<file path="src/rtl/mux_pkg.sv">
// Shared definitions for the registered N-channel multiplexer.
//   MODO_DIRETO / MODO_RR : values of the Modo input (direct select / round-robin scan)
//   estado_t              : output-register FSM state (VAZIO = empty, CHEIO = holding a word)
package mux_pkg;

    localparam logic MODO_DIRETO = 1'b0;
    localparam logic MODO_RR     = 1'b1;

    typedef enum logic {
        VAZIO = 1'b0,
        CHEIO = 1'b1
    } estado_t;

endpackage

</file>
<file path="src/rtl/arbitro_rr.sv">
// Combinational rotating-priority picker.
// Searches req starting at index ponteiro and wrapping modulo CANAIS; the first
// set bit wins.
//   req      in  CANAIS : request vector
//   ponteiro in  SEL    : index with highest priority (always < CANAIS)
//   grant    out CANAIS : one-hot grant, all zero when nothing requested
//   indice   out SEL    : index of the granted request (0 when none)
//   achou    out 1      : at least one request was found
module arbitro_rr #(
    parameter int CANAIS = 4,
    parameter int SEL    = $clog2(CANAIS)
) (
    input  logic [CANAIS-1:0] req,
    input  logic [SEL-1:0]    ponteiro,
    output logic [CANAIS-1:0] grant,
    output logic [SEL-1:0]    indice,
    output logic              achou
);

    // Rotate the request vector so the priority channel lands on bit 0;
    // a plain fixed-priority search over the rotated copy then gives the
    // rotating-priority result.
    logic [2*CANAIS-1:0] dobrado;
    logic [CANAIS-1:0]   girado;

    assign dobrado = {req, req} >> ponteiro;
    assign girado  = dobrado[CANAIS-1:0];

    always_comb begin
        int pos;
        achou = 1'b0;
        pos   = 0;
        for (int j = 0; j < CANAIS; j++) begin
            if (!achou && girado[j]) begin
                achou = 1'b1;
                pos   = int'(ponteiro) + j;
            end
        end
        // Undo the rotation: offset from the pointer back to an absolute index.
        if (pos >= CANAIS) begin
            pos = pos - CANAIS;
        end
        indice = SEL'(pos);

        grant = '0;
        for (int k = 0; k < CANAIS; k++) begin
            if (achou && (indice == SEL'(k))) begin
                grant[k] = 1'b1;
            end
        end
    end

endmodule

</file>
<file path="src/rtl/mux_n_reg.sv">
// Registered N-channel multiplexer with valid/ready output handshake.
// Selects one channel per capture, either directly (Controle) or by a
// round-robin scan, and holds it in an output register until consumed.
//   Clock           in  1               : rising-edge clock
//   Resetn          in  1               : asynchronous active-low reset
//   Entradas        in  CANAIS*LARGURA  : channel k at [k*LARGURA +: LARGURA]
//   EntradaValida   in  CANAIS          : per-channel valid
//   Aceito          out CANAIS          : one-hot, high in the cycle channel k is captured
//   Controle        in  SEL             : channel select in direct mode
//   Modo            in  1               : 0 = direct, 1 = round-robin
//   Pronto          in  1               : downstream ready
//   Resultado       out LARGURA         : registered selected data
//   ResultadoValido out 1               : Resultado holds an unconsumed word
//   CanalAtual      out SEL             : channel that produced Resultado
//
// state | meaning
// ------+----------------------------------------------
// VAZIO | output register empty, ResultadoValido = 0
// CHEIO | output register holds a word, ResultadoValido = 1
module mux_n_reg
    import mux_pkg::*;
#(
    parameter int LARGURA = 8,
    parameter int CANAIS  = 4,
    parameter int SEL     = $clog2(CANAIS)
) (
    input  logic                      Clock,
    input  logic                      Resetn,
    input  logic [CANAIS*LARGURA-1:0] Entradas,
    input  logic [CANAIS-1:0]         EntradaValida,
    output logic [CANAIS-1:0]         Aceito,
    input  logic [SEL-1:0]            Controle,
    input  logic                      Modo,
    input  logic                      Pronto,
    output logic [LARGURA-1:0]        Resultado,
    output logic                      ResultadoValido,
    output logic [SEL-1:0]            CanalAtual
);

    estado_t             estado_q, estado_d;
    logic [SEL-1:0]      ponteiro_q;
    logic [SEL-1:0]      ponteiro_prox;

    logic [CANAIS-1:0]   rr_grant;
    logic [SEL-1:0]      rr_indice;
    logic                rr_achou;

    logic [CANAIS-1:0]   dir_grant;
    logic                dir_achou;

    logic [CANAIS-1:0]   cand_grant;
    logic [SEL-1:0]      cand_indice;
    logic                cand_achou;

    logic                livre;
    logic                captura;
    logic [LARGURA-1:0]  dado_sel;

    arbitro_rr #(
        .CANAIS (CANAIS),
        .SEL    (SEL)
    ) u_arbitro (
        .req      (EntradaValida),
        .ponteiro (ponteiro_q),
        .grant    (rr_grant),
        .indice   (rr_indice),
        .achou    (rr_achou)
    );

    // Direct mode: comparing against every legal index also rejects any
    // Controle value >= CANAIS without an out-of-range bit select.
    always_comb begin
        dir_grant = '0;
        dir_achou = 1'b0;
        for (int k = 0; k < CANAIS; k++) begin
            if ((Controle == SEL'(k)) && EntradaValida[k]) begin
                dir_grant[k] = 1'b1;
                dir_achou    = 1'b1;
            end
        end
    end

    always_comb begin
        if (Modo == MODO_RR) begin
            cand_grant  = rr_grant;
            cand_indice = rr_indice;
            cand_achou  = rr_achou;
        end else begin
            cand_grant  = dir_grant;
            cand_indice = Controle;
            cand_achou  = dir_achou;
        end
    end

    assign livre   = (estado_q == VAZIO) || Pronto;
    // Gating with Resetn keeps Aceito low while reset is held, even though
    // the empty register would otherwise look free.
    assign captura = Resetn && livre && cand_achou;
    assign Aceito  = captura ? cand_grant : '0;

    always_comb begin
        dado_sel = '0;
        for (int k = 0; k < CANAIS; k++) begin
            if (cand_grant[k]) begin
                dado_sel = Entradas[k*LARGURA +: LARGURA];
            end
        end
    end

    assign ponteiro_prox = (cand_indice == SEL'(CANAIS - 1)) ? '0 : cand_indice + SEL'(1);

    always_comb begin
        estado_d = estado_q;
        case (estado_q)
            VAZIO: begin
                if (captura) begin
                    estado_d = CHEIO;
                end
            end
            CHEIO: begin
                if (Pronto && !captura) begin
                    estado_d = VAZIO;
                end
            end
            default: estado_d = VAZIO;
        endcase
    end

    always_ff @(posedge Clock or negedge Resetn) begin
        if (!Resetn) begin
            estado_q <= VAZIO;
        end else begin
            estado_q <= estado_d;
        end
    end

    always_ff @(posedge Clock or negedge Resetn) begin
        if (!Resetn) begin
            Resultado  <= '0;
            CanalAtual <= '0;
            ponteiro_q <= '0;
        end else if (captura) begin
            Resultado  <= dado_sel;
            CanalAtual <= cand_indice;
            // Direct-mode captures leave the scan position untouched.
            if (Modo == MODO_RR) begin
                ponteiro_q <= ponteiro_prox;
            end
        end
    end

    assign ResultadoValido = (estado_q == CHEIO);

endmodule

</file>
<file path="config.mk">
export PLATFORM = asap7
export DESIGN_NAME = mux_n_reg
export DESIGN_NICKNAME = d
export VERILOG_FILES = /design/src/rtl/mux_pkg.sv /design/src/rtl/arbitro_rr.sv /design/src/rtl/mux_n_reg.sv
export SDC_FILE = /design/constraint.sdc
export NUM_CORES = 1
export LEC_CHECK = 0
export ABC_AREA = 1
export BUFFER_PORTS_ARGS = -buffer_cell BUFx3_ASAP7_75t_R
export CAP_MARGIN = 25
export CORE_MARGIN = 2
export CORE_UTILIZATION = 25
export CORNER = TC
export CTS_CLUSTER_SIZE = 16
export DETAILED_ROUTE_END_ITERATION = 16
export GPL_TIMING_DRIVEN = 0
export SYNTH_ARGS = -nofsm -noshare
export SYNTH_HDL_FRONTEND = slang
export SYNTH_SLANG_ARGS = --single-unit
</file>
<file path="constraint.sdc">
# times in ps, capacitances in fF
create_clock -name Clock -period 320 [get_ports Clock]
set_input_delay 0 -clock Clock [delete_from_list [all_inputs] [get_ports Clock]]
set_output_delay 0 -clock Clock [all_outputs]
set_load 0.5 [all_outputs]
</file>
==> run_results.csv, run 1 <==
group,metric,value,unit
finish,layout_commonest_cell,"BUFx3",
clock_tree,cts_buffers,3,
finish,final.fill_count,498,
critical_path,rr_startpoint,"ponteiro_q[0]$_DFFE_PN0P_",
finish,n_antenna_cell,0,
critical_path,cp_data_arrival_time,386,ps
drt,drtAntennaViolNets,0,
grt,grt_max_degree,14,
clock_tree,clkSinkCount,13,
logic_synthesis,yosys.area.top_type_share,19.62,%
drt,vias_per_cell,5.247,
min_path,min_path_type,"primary input to asynchronous set/reset pin",
sta,setup_tns,-511.3,ps
finish,final_cell_mix,"BUFx3 (73), BUFx2 (51), INVx1 (44), AOI21x1 (39), NAND2x1 (22)",
logic_synthesis,ys_seq_area_share,19.62,%
outcome,violations,"setup timing",
grt,grt_use_total,4.315,%
placed_design,place_congestion,0.5306,
critical_path,worstSetupStartpointType,"flop",
critical_path,r2r_end,"Resultado[3]$_DFFE_PN0P_",
drt,dr.pass1.iters,3,
floorplan,start_util,26.01,%
grt,grt_overflow,0,
logic_synthesis,synth_seq_cells,13,
clock_tree,clkLatencyLatePin,43,ps
floorplan,core_area,96.58,um2
floorplan,io-pin-count,57,
power_and_ir_drop,pwr-share-seq,13.7,%
floorplan,row_count,36,
power_and_ir_drop,leakagePower,0.03175,uW
sta,slew_headroom,80.47,%
floorplan,die_area,196.7,um2
power_and_ir_drop,sw_frac_of_total,49.26,%
critical_path,r2r_setup_slack,-40,ps
flow_run,cap_viol_max_count,0,
power_and_ir_drop,irDropWorstVdd,4139,uV
critical_path,crit_chain,"BUFx6f, BUFx12f, NOR2x2, NOR2x2, NAND2x2, NOR2x1, NAND2x1, NAND2x1, NAND3x1, OAI21x1, BUFx6f, NOR2x2, NOR3x1, AOI21x1",
critical_path,crit_fanout,7,
power_and_ir_drop,intPower,347.3,uW
clock_tree,clk_pin_slew,26,ps
finish,nets,408,
clock_tree,htree_levels,1,
logic_synthesis,yosys_warnings,1,
logic_synthesis,syn_inst,227,
critical_path,cp_common_cell,"NOR2x2",
drt,drt_iter0_drc,43,
grt,grt_pass1_vias,2335,
power_and_ir_drop,powerDensity,17400,mW/mm2
drt,route.detailed.drc,0,
placed_design,port_buffers,56,
sta,setup_viol,16,
power_and_ir_drop,pwr-share-clk,4.2,%
critical_path,worstSetupPathType,"flop to flop",
logic_synthesis,synth.area.top_cells,"DFFASRHQNx1 (20%), AOI21x1 (18%), NAND2x1 (9.1%), NOR2x1 (8.7%), INVx1 (8.0%)",
sta,grt_setup_unrepaired,"true",
drt,routed_wl,693,um
critical_path,cp.required,345,ps
finish,final_layout_size_suffix_gt1_share,50.68,%
clock_tree,clock_path_buffers,2,
clock_tree,cts_root_buf,"BUFx2",
sta,tightest_slew,62.50,ps
sta,final.min_clock_period,360.5,ps
critical_path,r2r_cells,14,
finish,multi_input_area,18.02,um2
clock_tree,tritoncts,"done",
placed_design,dp_hpwl,538.3,um
placed_design,dp_slack,-45.46,ps
sta,skew,3.320,ps
power_and_ir_drop,pwr-share-comb,82.1,%
finish,regArea,4.928,um2
power_and_ir_drop,p_switching,337.2,uW
logic_synthesis,ys_types,26,
drt,wl_per_cell,1.586,um
drt,num_vias,2293,
critical_path,slowest_delay,66,ps
logic_synthesis,synth_area_leader_cell,"DFFASRHQNx1",
finish,area_growth,56.65,%
sta,finalHoldViolCount,0,
logic_synthesis,netlist_area,25.12,um2
floorplan,dieHeight,14.02,um
sta,slew_viol_final,0,
grt,grt_pass1_wl,1121,um
logic_synthesis,synth.avg_cell_area,0.1107,um2
critical_path,critPathSlowestCell,"DFFASRHQNx1",
outcome,status,"finished with violations",
sta,max_freq,2774,MHz
floorplan,die_w,14.02,um
sta,final.period_utilization,112.6,%
critical_path,critPathCaptureType,"flop",
sta,final.setup.worst_slack,-40.45,ps
power by group through the flow:
stage               logic [uW]  registers [uW]  clock network, uW
finish                     562            93.5               29.0
global route               593            95.3               31.0
CTS                        553            93.9               29.4
detailed placement         474            95.3                  0
global placement           471            95.1                  0
floorplan                  391            93.4                  0
worst max path at each step:
stage | start | cells past startpoint | endpoint | slack, ps
final | ponteiro_q[0]$_DFFE_PN0P_ | 14 | Resultado[3]$_DFFE_PN0P_ | -40
after global routing | ponteiro_q[0]$_DFFE_PN0P_ | 14 | Resultado[3]$_DFFE_PN0P_ | -51
after CTS | ponteiro_q[0]$_DFFE_PN0P_ | 13 | ponteiro_q[1]$_DFFE_PN0P_ | -39
after detailed placement | ponteiro_q[0]$_DFFE_PN0P_ | 13 | Resultado[1]$_DFFE_PN0P_ | -45
after global placement | ponteiro_q[0]$_DFFE_PN0P_ | 13 | Resultado[7]$_DFFE_PN0P_ | -46
after floorplan | ponteiro_q[0]$_DFFE_PN0P_ | 13 | Resultado[0]$_DFFE_PN0P_ | -18
metal layers:
layer | up-vias | wire length [um] | track usage [%]
M7 | - | 0 | 0
M6 | 0 | 0 | 0
M5 | 0 | 40 | 1.833
M4 | 29 | 56 | 0.7445
M3 | 120 | 312 | 8.110
M2 | 1178 | 285 | 10.29
M1 | 966 | - | -
stage by stage:
stage	hold slack [ps]	area (um2)	power [uW]	utilization, %	instances
3_5_place_dp	2.408	32.70	569.6	33.86	367
5_1_grt	6.388	39.35	719.1	40.75	437
6_report	3.503	39.35	684.6	40.75	437
3_3_place_gp	2.182	32.70	566.2	33.86	367
4_1_cts	5.984	38.93	676.5	40.31	436
2_1_floorplan	-21.16	25.70	484.8	-	239
registers in the layout, indices dropped and copies added (netlist names):
signal	count
Resultado	8
ResultadoValido	1
CanalAtual	2
ponteiro_q	2
synthesized netlist by cell type (all sizes together):
cell type	number
BUF	7
AOI21	39
TIEHI	1
OA21	1
AND2	16
OR4	2
NOR3	10
NAND2	33
AO21	6
OR3	2
XOR2	2
INV	49
OAI21	13
DFFASRHQN	13
NOR2	30
NAND3	1
AND4	1
OAI22	1
what timing repair did:
item                                    in CTS  in global routing
hold endpoints to repair                    23                  0
cloned                                       1                  0
hold buffers                                46                  0
endpoints found under the setup margin      15                 16
pin swaps                                   16                 22
setup buffers                               18                  1
resized for setup                           18                  7
critical path: cells and delay by family, from the launching register on:
family / cells / cell delay, ps
AND/OR/NAND/NOR: 9 / 150
flip-flops: 1 / 66
buffers and inverters: 3 / 81
AO/OA/AOI/OAI: 2 / 41
final cells by class:
type	count	share of cell area, %
Clock buffer	4	0.7410
Inverter	49	5.743
Tie cell	13	1.445
Multi-Input combinational cell	157	45.79
Buffer	7	2.408
Sequential cell	13	12.52
Tap cell	72	5.335
Timing Repair Buffer	122	26.01
cell families after synthesis:
group | after synthesis | share of synthesized area, %
AO/OA/AOI/OAI | 60 | 27.22
XOR/XNOR | 2 | 1.277
buffers and inverters | 56 | 12.01
flip-flops | 13 | 19.62
other | 1 | 0.1741
AND/OR/NAND/NOR | 95 | 39.70
Note: power is estimated with default switching activity, not from simulation.
==> inputs of run 2 (changes only) <==
PLACE_DENSITY = 0.48   (was default)
==> run 2 against run 1 <==
- the run still ends with setup timing unresolved
- first-iteration DRC count shrank 12%
- final cell count is 2.3% higher
- wire length is 0.29% higher
- cell area up 4.5%
- sequential share of layout area fell by 0.54 points
- fmax decreased by 1.1%
- non-clock buffer count grew 10
- count of clock-buffer cells in the layout is the same
- utilization is 1.8 points higher
- combinational power is 10% higher
- setup slack got worse by 4.0 ps
- die area unchanged
- critical endpoint is now ponteiro_q[1]$_DFFE_PN0P_
- largest cell class unchanged
- highest routed layer unchanged
==> run_results.csv, run 2 (same netlist as run 1, synthesis figures left out) <==
group,metric,value,unit
clock_tree,tritoncts,"done",
drt,route.detailed.drc,0,
placed_design,place_congestion,0.5465,
clock_tree,clkLatencyLatePin,42,ps
flow_run,cap_viol_max_count,0,
drt,top_layer,"M5",
drt,vias_per_cell,5.219,
drt,dr.pass1.iters,2,
finish,n_antenna_cell,0,
critical_path,critPathCaptureType,"flop",
power_and_ir_drop,leakagePower,0.03474,uW
finish,multi_input_area,18.37,um2
finish,final_layout_size_suffix_gt1_share,53.33,%
sta,hold_slack,4.297,ps
finish,layout_commonest_cell,"BUFx3",
min_path,min_path_type,"primary input to asynchronous set/reset pin",
critical_path,worstSetupStartpointType,"flop",
drt,drtAntennaViolNets,0,
sta,max_freq,2744,MHz
finish,nets,418,
drt,drt-m2-wl,268,um
finish,instances_no_fill,447,
clock_tree,clk_pin_slew,26,ps
drt,num_vias,2333,
clock_tree,clock_path_buffers,2,
sta,setup_viol,16,
critical_path,rr_startpoint,"ponteiro_q[0]$_DFFE_PN0P_",
critical_path,worstSetupPathType,"flop to flop",
floorplan,dieHeight,14.02,um
finish,area_growth,63.73,%
clock_tree,clkSinkCount,13,
grt,grt_pass1_vias,2371,
critical_path,crit_fanout,5,
grt,grt_use_total,4.402,%
drt,wl_m3,339,um
outcome,violations,"setup timing",
clock_tree,cts_root_buf,"BUFx2",
power_and_ir_drop,finalPower,742.3,uW
grt,grt_max_degree,14,
floorplan,die_w,14.02,um
critical_path,cp.required,348,ps
drt,drt_iter0_drc,38,
floorplan,die_area,196.7,um2
sta,final.setup.worst_slack,-44.44,ps
grt,grt_overflow,0,
outcome,status,"finished with violations",
placed_design,port_buffers,56,
floorplan,row_count,36,
critical_path,cp-startpoint,"ponteiro_q[0]$_DFFE_PN0P_",
finish,regArea,4.928,um2
clock_tree,cts_buffers,3,
sta,final.min_clock_period,364.4,ps
finish,largest_register_ffs,8,
sta,final.period_utilization,113.9,%
drt,routed_wl,695,um
critical_path,cp_data_arrival_time,393,ps
drt,wl_per_cell,1.555,um
grt,grt_pass1_wl,1141,um
clock_tree,htree_levels,1,
placed_design,dp_hpwl,555.6,um
finish,final.fill_count,552,
sta,grt_setup_unrepaired,"true",
placed_design,placed_area,32.70,um2
drt,m4_length,30,um
floorplan,core_area,96.58,um2
finish,top_register,"Resultado",
placed_design,placed_cells,367,
floorplan,start_util,26.01,%
floorplan,io-pin-count,57,
power_and_ir_drop,powerDensity,18050,mW/mm2
sta,slew_viol_final,0,
sta,finalHoldViolCount,0,
power_and_ir_drop,irDropWorstVdd,4343,uV
finish,reg_top3,"Resultado x8, CanalAtual x2, ponteiro_q x2",
placed_design,dp_slack,-48.62,ps
finish,final_cell_mix,"BUFx3 (81), BUFx2 (50), INVx1 (43), AOI21x1 (39), NAND2x1 (18)",
sta,slew_headroom,81.05,%
finish,finalInstanceArea,41.13,um2
sta,tightest_slew,60.63,ps
sta,skew,2.030,ps
==> run 2: metal layers <==
layer  vias to the layer above  GRT usage (%)
M7                           -              0
M4                          41         0.5835
M1                         986              -
M5                           0          2.059
M2                        1231          9.096
M6                           0              0
M3                          75          9.472
==> run 2: worst paths after layout <==
path	endpoint	slack (ps)	cells past startpoint
max	ponteiro_q[1]$_DFFE_PN0P_	-44	14
min	Resultado[0]$_DFFE_PN0P_	4	4
max in group asynchronous	CanalAtual[0]$_DFFE_PN0P_	293	4
min reg2reg	Resultado[0]$_DFFE_PN0P_	70	2
max reg2reg	ponteiro_q[1]$_DFFE_PN0P_	-44	14
min in group Clock	CanalAtual[1]$_DFFE_PN0P_	7	4
==> run 2: metrics by stage <==
| stage | utilization (%) | setup TNS [ps] |
|---|---|---|
| floorplan | - | -141.7 |
| finish | 42.59 | -561.0 |
| detailed placement | 33.86 | -488.1 |
| CTS | 41.94 | -536.7 |
| global placement | 33.86 | -475.6 |
| global route | 42.59 | -804.4 |
==> run 2: area by class of cell <==
| cell class | count | share of cell area, % |
|---|---|---|
| Multi-Input combinational cell | 157 | 44.66 |
| Timing Repair Buffer | 132 | 28.18 |
| Clock buffer | 4 | 0.7090 |
| Tap cell | 72 | 5.105 |
| Sequential cell | 13 | 11.98 |
| Tie cell | 13 | 1.382 |
| Buffer | 7 | 2.304 |
| Inverter | 49 | 5.672 |
==> run 2: where the power goes <==
part | internal (uW) | total, uW | switching, uW
clock network | 12.7 | 29.3 | 16.6
logic | 294 | 620 | 327
registers | 82.3 | 92.9 | 10.6
==> run 2: what timing repair did <==
action	4_1_cts	5_1_grt
pin swaps	32	23
hold buffers	45	0
setup buffers	30	1
gates resized for setup	31	9
setup endpoints to repair	15	16
hold endpoints to repair	22	0
==> run 2: worst max-delay path: stages (launching register included) <==
cell and delay, ps:
DFFASRHQNx1 63, BUFx6f 26, NAND2x1 30, INVx2 16, NOR2x1 14, NAND2x1 16, BUFx6f 21, NAND2x2 12
NAND2x2 15, OAI21x1 14, NOR2x2 17, BUFx6f 23, AO21x1 26, XOR2x2 34, AO21x1 17
==> inputs of run 3 (changes only) <==
SKIP_LAST_GASP = 1   (was default)
==> run 3 against run 2 <==
- the flow still finishes with violations (setup timing)
- largest cell class unchanged
- highest routed layer unchanged
- flip-flop and latch count is the same
- sequential share of layout area barely moved
- final cell count grew 0.22%
- combinational power about the same
- critical path type unchanged
==> run_results.csv, run 3 (same netlist as run 1, synthesis figures left out) <==
group,metric,value,unit
drt,num_vias,2349,
finish,final_cell_mix,"BUFx3 (81), BUFx2 (50), INVx1 (43), AOI21x1 (39), NAND2x1 (18)",
power_and_ir_drop,powerDensity,18060,mW/mm2
critical_path,cp_top_family,"simple AND/OR/NAND/NOR gates",
sta,tightest_slew,61.95,ps
critical_path,worstSetupPathType,"flop to flop",
sta,final.period_utilization,113.8,%
sta,setup_viol,16,
clock_tree,clkLatencyLatePin,42,ps
floorplan,start_util,26.01,%
grt,grt_max_degree,14,
floorplan,row_count,36,
clock_tree,tritoncts,"done",
finish,instances_no_fill,448,
drt,drtAntennaViolNets,0,
finish,n_antenna_cell,0,
clock_tree,clock_path_buffers,2,
outcome,violations,"setup timing",
sta,finalHoldViolCount,0,
drt,vias_per_cell,5.243,
finish,top_register,"Resultado",
critical_path,cp_common_cell,"BUFx6f",
min_path,min_path_type,"primary input to asynchronous set/reset pin",
placed_design,placed_area,32.70,um2
sta,slew_viol_final,0,
grt,grt_use_total,4.412,%
sta,slew_headroom,80.64,%
power_and_ir_drop,leakagePower,0.03480,uW
drt,dr.pass1.iters,4,
flow_run,cap_viol_max_count,0,
floorplan,die_w,14.02,um
clock_tree,clk_pin_slew,26,ps
drt,routed_wl,704,um
finish,area_growth,63.84,%
placed_design,place_congestion,0.5465,
finish,finalInstanceArea,41.16,um2
floorplan,dieHeight,14.02,um
finish,reg_top3,"Resultado x8, CanalAtual x2, ponteiro_q x2",
drt,route.detailed.drc,0,
clock_tree,htree_levels,1,
critical_path,cp_data_arrival_time,393,ps
critical_path,cp.required,348,ps
clock_tree,cts_buffers,3,
placed_design,placed_cells,367,
floorplan,io-pin-count,57,
sta,final.min_clock_period,364.2,ps
power_and_ir_drop,irDropWorstVdd,4352,uV
floorplan,die_area,196.7,um2
critical_path,critPathCaptureType,"flop",
floorplan,core_area,96.58,um2
sta,skew,2.254,ps
grt,grt_pass1_vias,2374,
critical_path,slowest_delay,64,ps
outcome,status,"finished with violations",
critical_path,critPathSlowestCell,"DFFASRHQNx1",
finish,layout_commonest_cell,"BUFx3",
drt,wl_per_cell,1.571,um
placed_design,port_buffers,56,
clock_tree,cts_root_buf,"BUFx2",
sta,grt_setup_unrepaired,"true",
grt,grt_overflow,0,
critical_path,cp.buffers_inverters,4,
grt,grt_pass1_wl,1145,um
critical_path,crit_fanout,5,
sta,hold_slack,5.046,ps
sta,max_freq,2746,MHz
placed_design,dp_hpwl,555.6,um
finish,final_layout_size_suffix_gt1_share,53.19,%
sta,final.setup.worst_slack,-44.17,ps
critical_path,crit_chain,"BUFx6f, NAND2x1, INVx2, NOR2x1, NAND2x1, BUFx6f, NAND2x2, NAND2x2, OAI21x1, NOR2x2, BUFx6f, AO21x1, XOR2x2, AO21x1",
finish,largest_register_ffs,8,
drt,drt_iter0_drc,36,
finish,fin_util,42.62,%
critical_path,worstSetupStartpointType,"flop",
clock_tree,clkSinkCount,13,
placed_design,dp_slack,-48.62,ps
finish,nets,419,
run 3: layout make-up:
type | instances | area, um2
Fill cell | 553 | 55.42
Buffer | 7 | 0.9477
Tap cell | 72 | 2.100
Multi-Input combinational cell | 157 | 18.31
Sequential cell | 13 | 4.928
Timing Repair Buffer | 133 | 11.69
Clock buffer | 4 | 0.2916
Tie cell | 13 | 0.5686
Inverter | 49 | 2.318
run 3: final timing paths:
| path | startpoint | endpoint | slack (ps) | cells after the start |
|---|---|---|---|---|
| max in group asynchronous | Resetn | CanalAtual[0]$_DFFE_PN0P_ | 292 | 4 |
| max reg2reg | ponteiro_q[0]$_DFFE_PN0P_ | ponteiro_q[1]$_DFFE_PN0P_ | -44 | 14 |
| min reg2reg | Resultado[0]$_DFFE_PN0P_ | Resultado[0]$_DFFE_PN0P_ | 70 | 2 |
| min in group Clock | Controle[1] | CanalAtual[1]$_DFFE_PN0P_ | 7 | 4 |
| min | Resetn | Resultado[0]$_DFFE_PN0P_ | 5 | 4 |
| max | ponteiro_q[0]$_DFFE_PN0P_ | ponteiro_q[1]$_DFFE_PN0P_ | -44 | 14 |
run 3: what timing repair did:
item,4_1_cts,5_1_grt
cloned,0,1
endpoints found under the hold margin,22,0
setup buffers,30,2
pin swaps,30,21
hold buffers,45,0
setup endpoints to repair,15,16
resized for setup,27,11
run 3: through the flow:
| step | setup TNS [ps] | total power (uW) |
|---|---|---|
| 2_1_floorplan | -141.7 | 484.8 |
| 3_3_place_gp | -475.6 | 570.0 |
| 3_5_place_dp | -488.1 | 571.4 |
| 4_1_cts | -542.5 | 730.1 |
| 5_1_grt | -816.3 | 779.4 |
| 6_report | -573.5 | 743.5 |
run 3: report_power, final:
part,switching (uW),total [uW],internal [uW]
Clock,16.7,29.4,12.7
Sequential,10.6,92.9,82.3
Combinational,327,621,295
Total,354,743,390
run 3: per-layer routing:
metal / wire [um] / up-vias / global-route usage, %
M5: 59 / 0 / 2.059
M1: - / 988 / -
M4: 35 / 41 / 0.6036
M6: 0 / 0 / 0
M7: 0 / - / 0
M2: 266 / 1241 / 9.131
M3: 343 / 79 / 9.472
run 3: worst min-delay path: cells and delay by family:
| family | cells | cell delay [ps] |
|---|---|---|
| buf+inv | 4 | 83 |
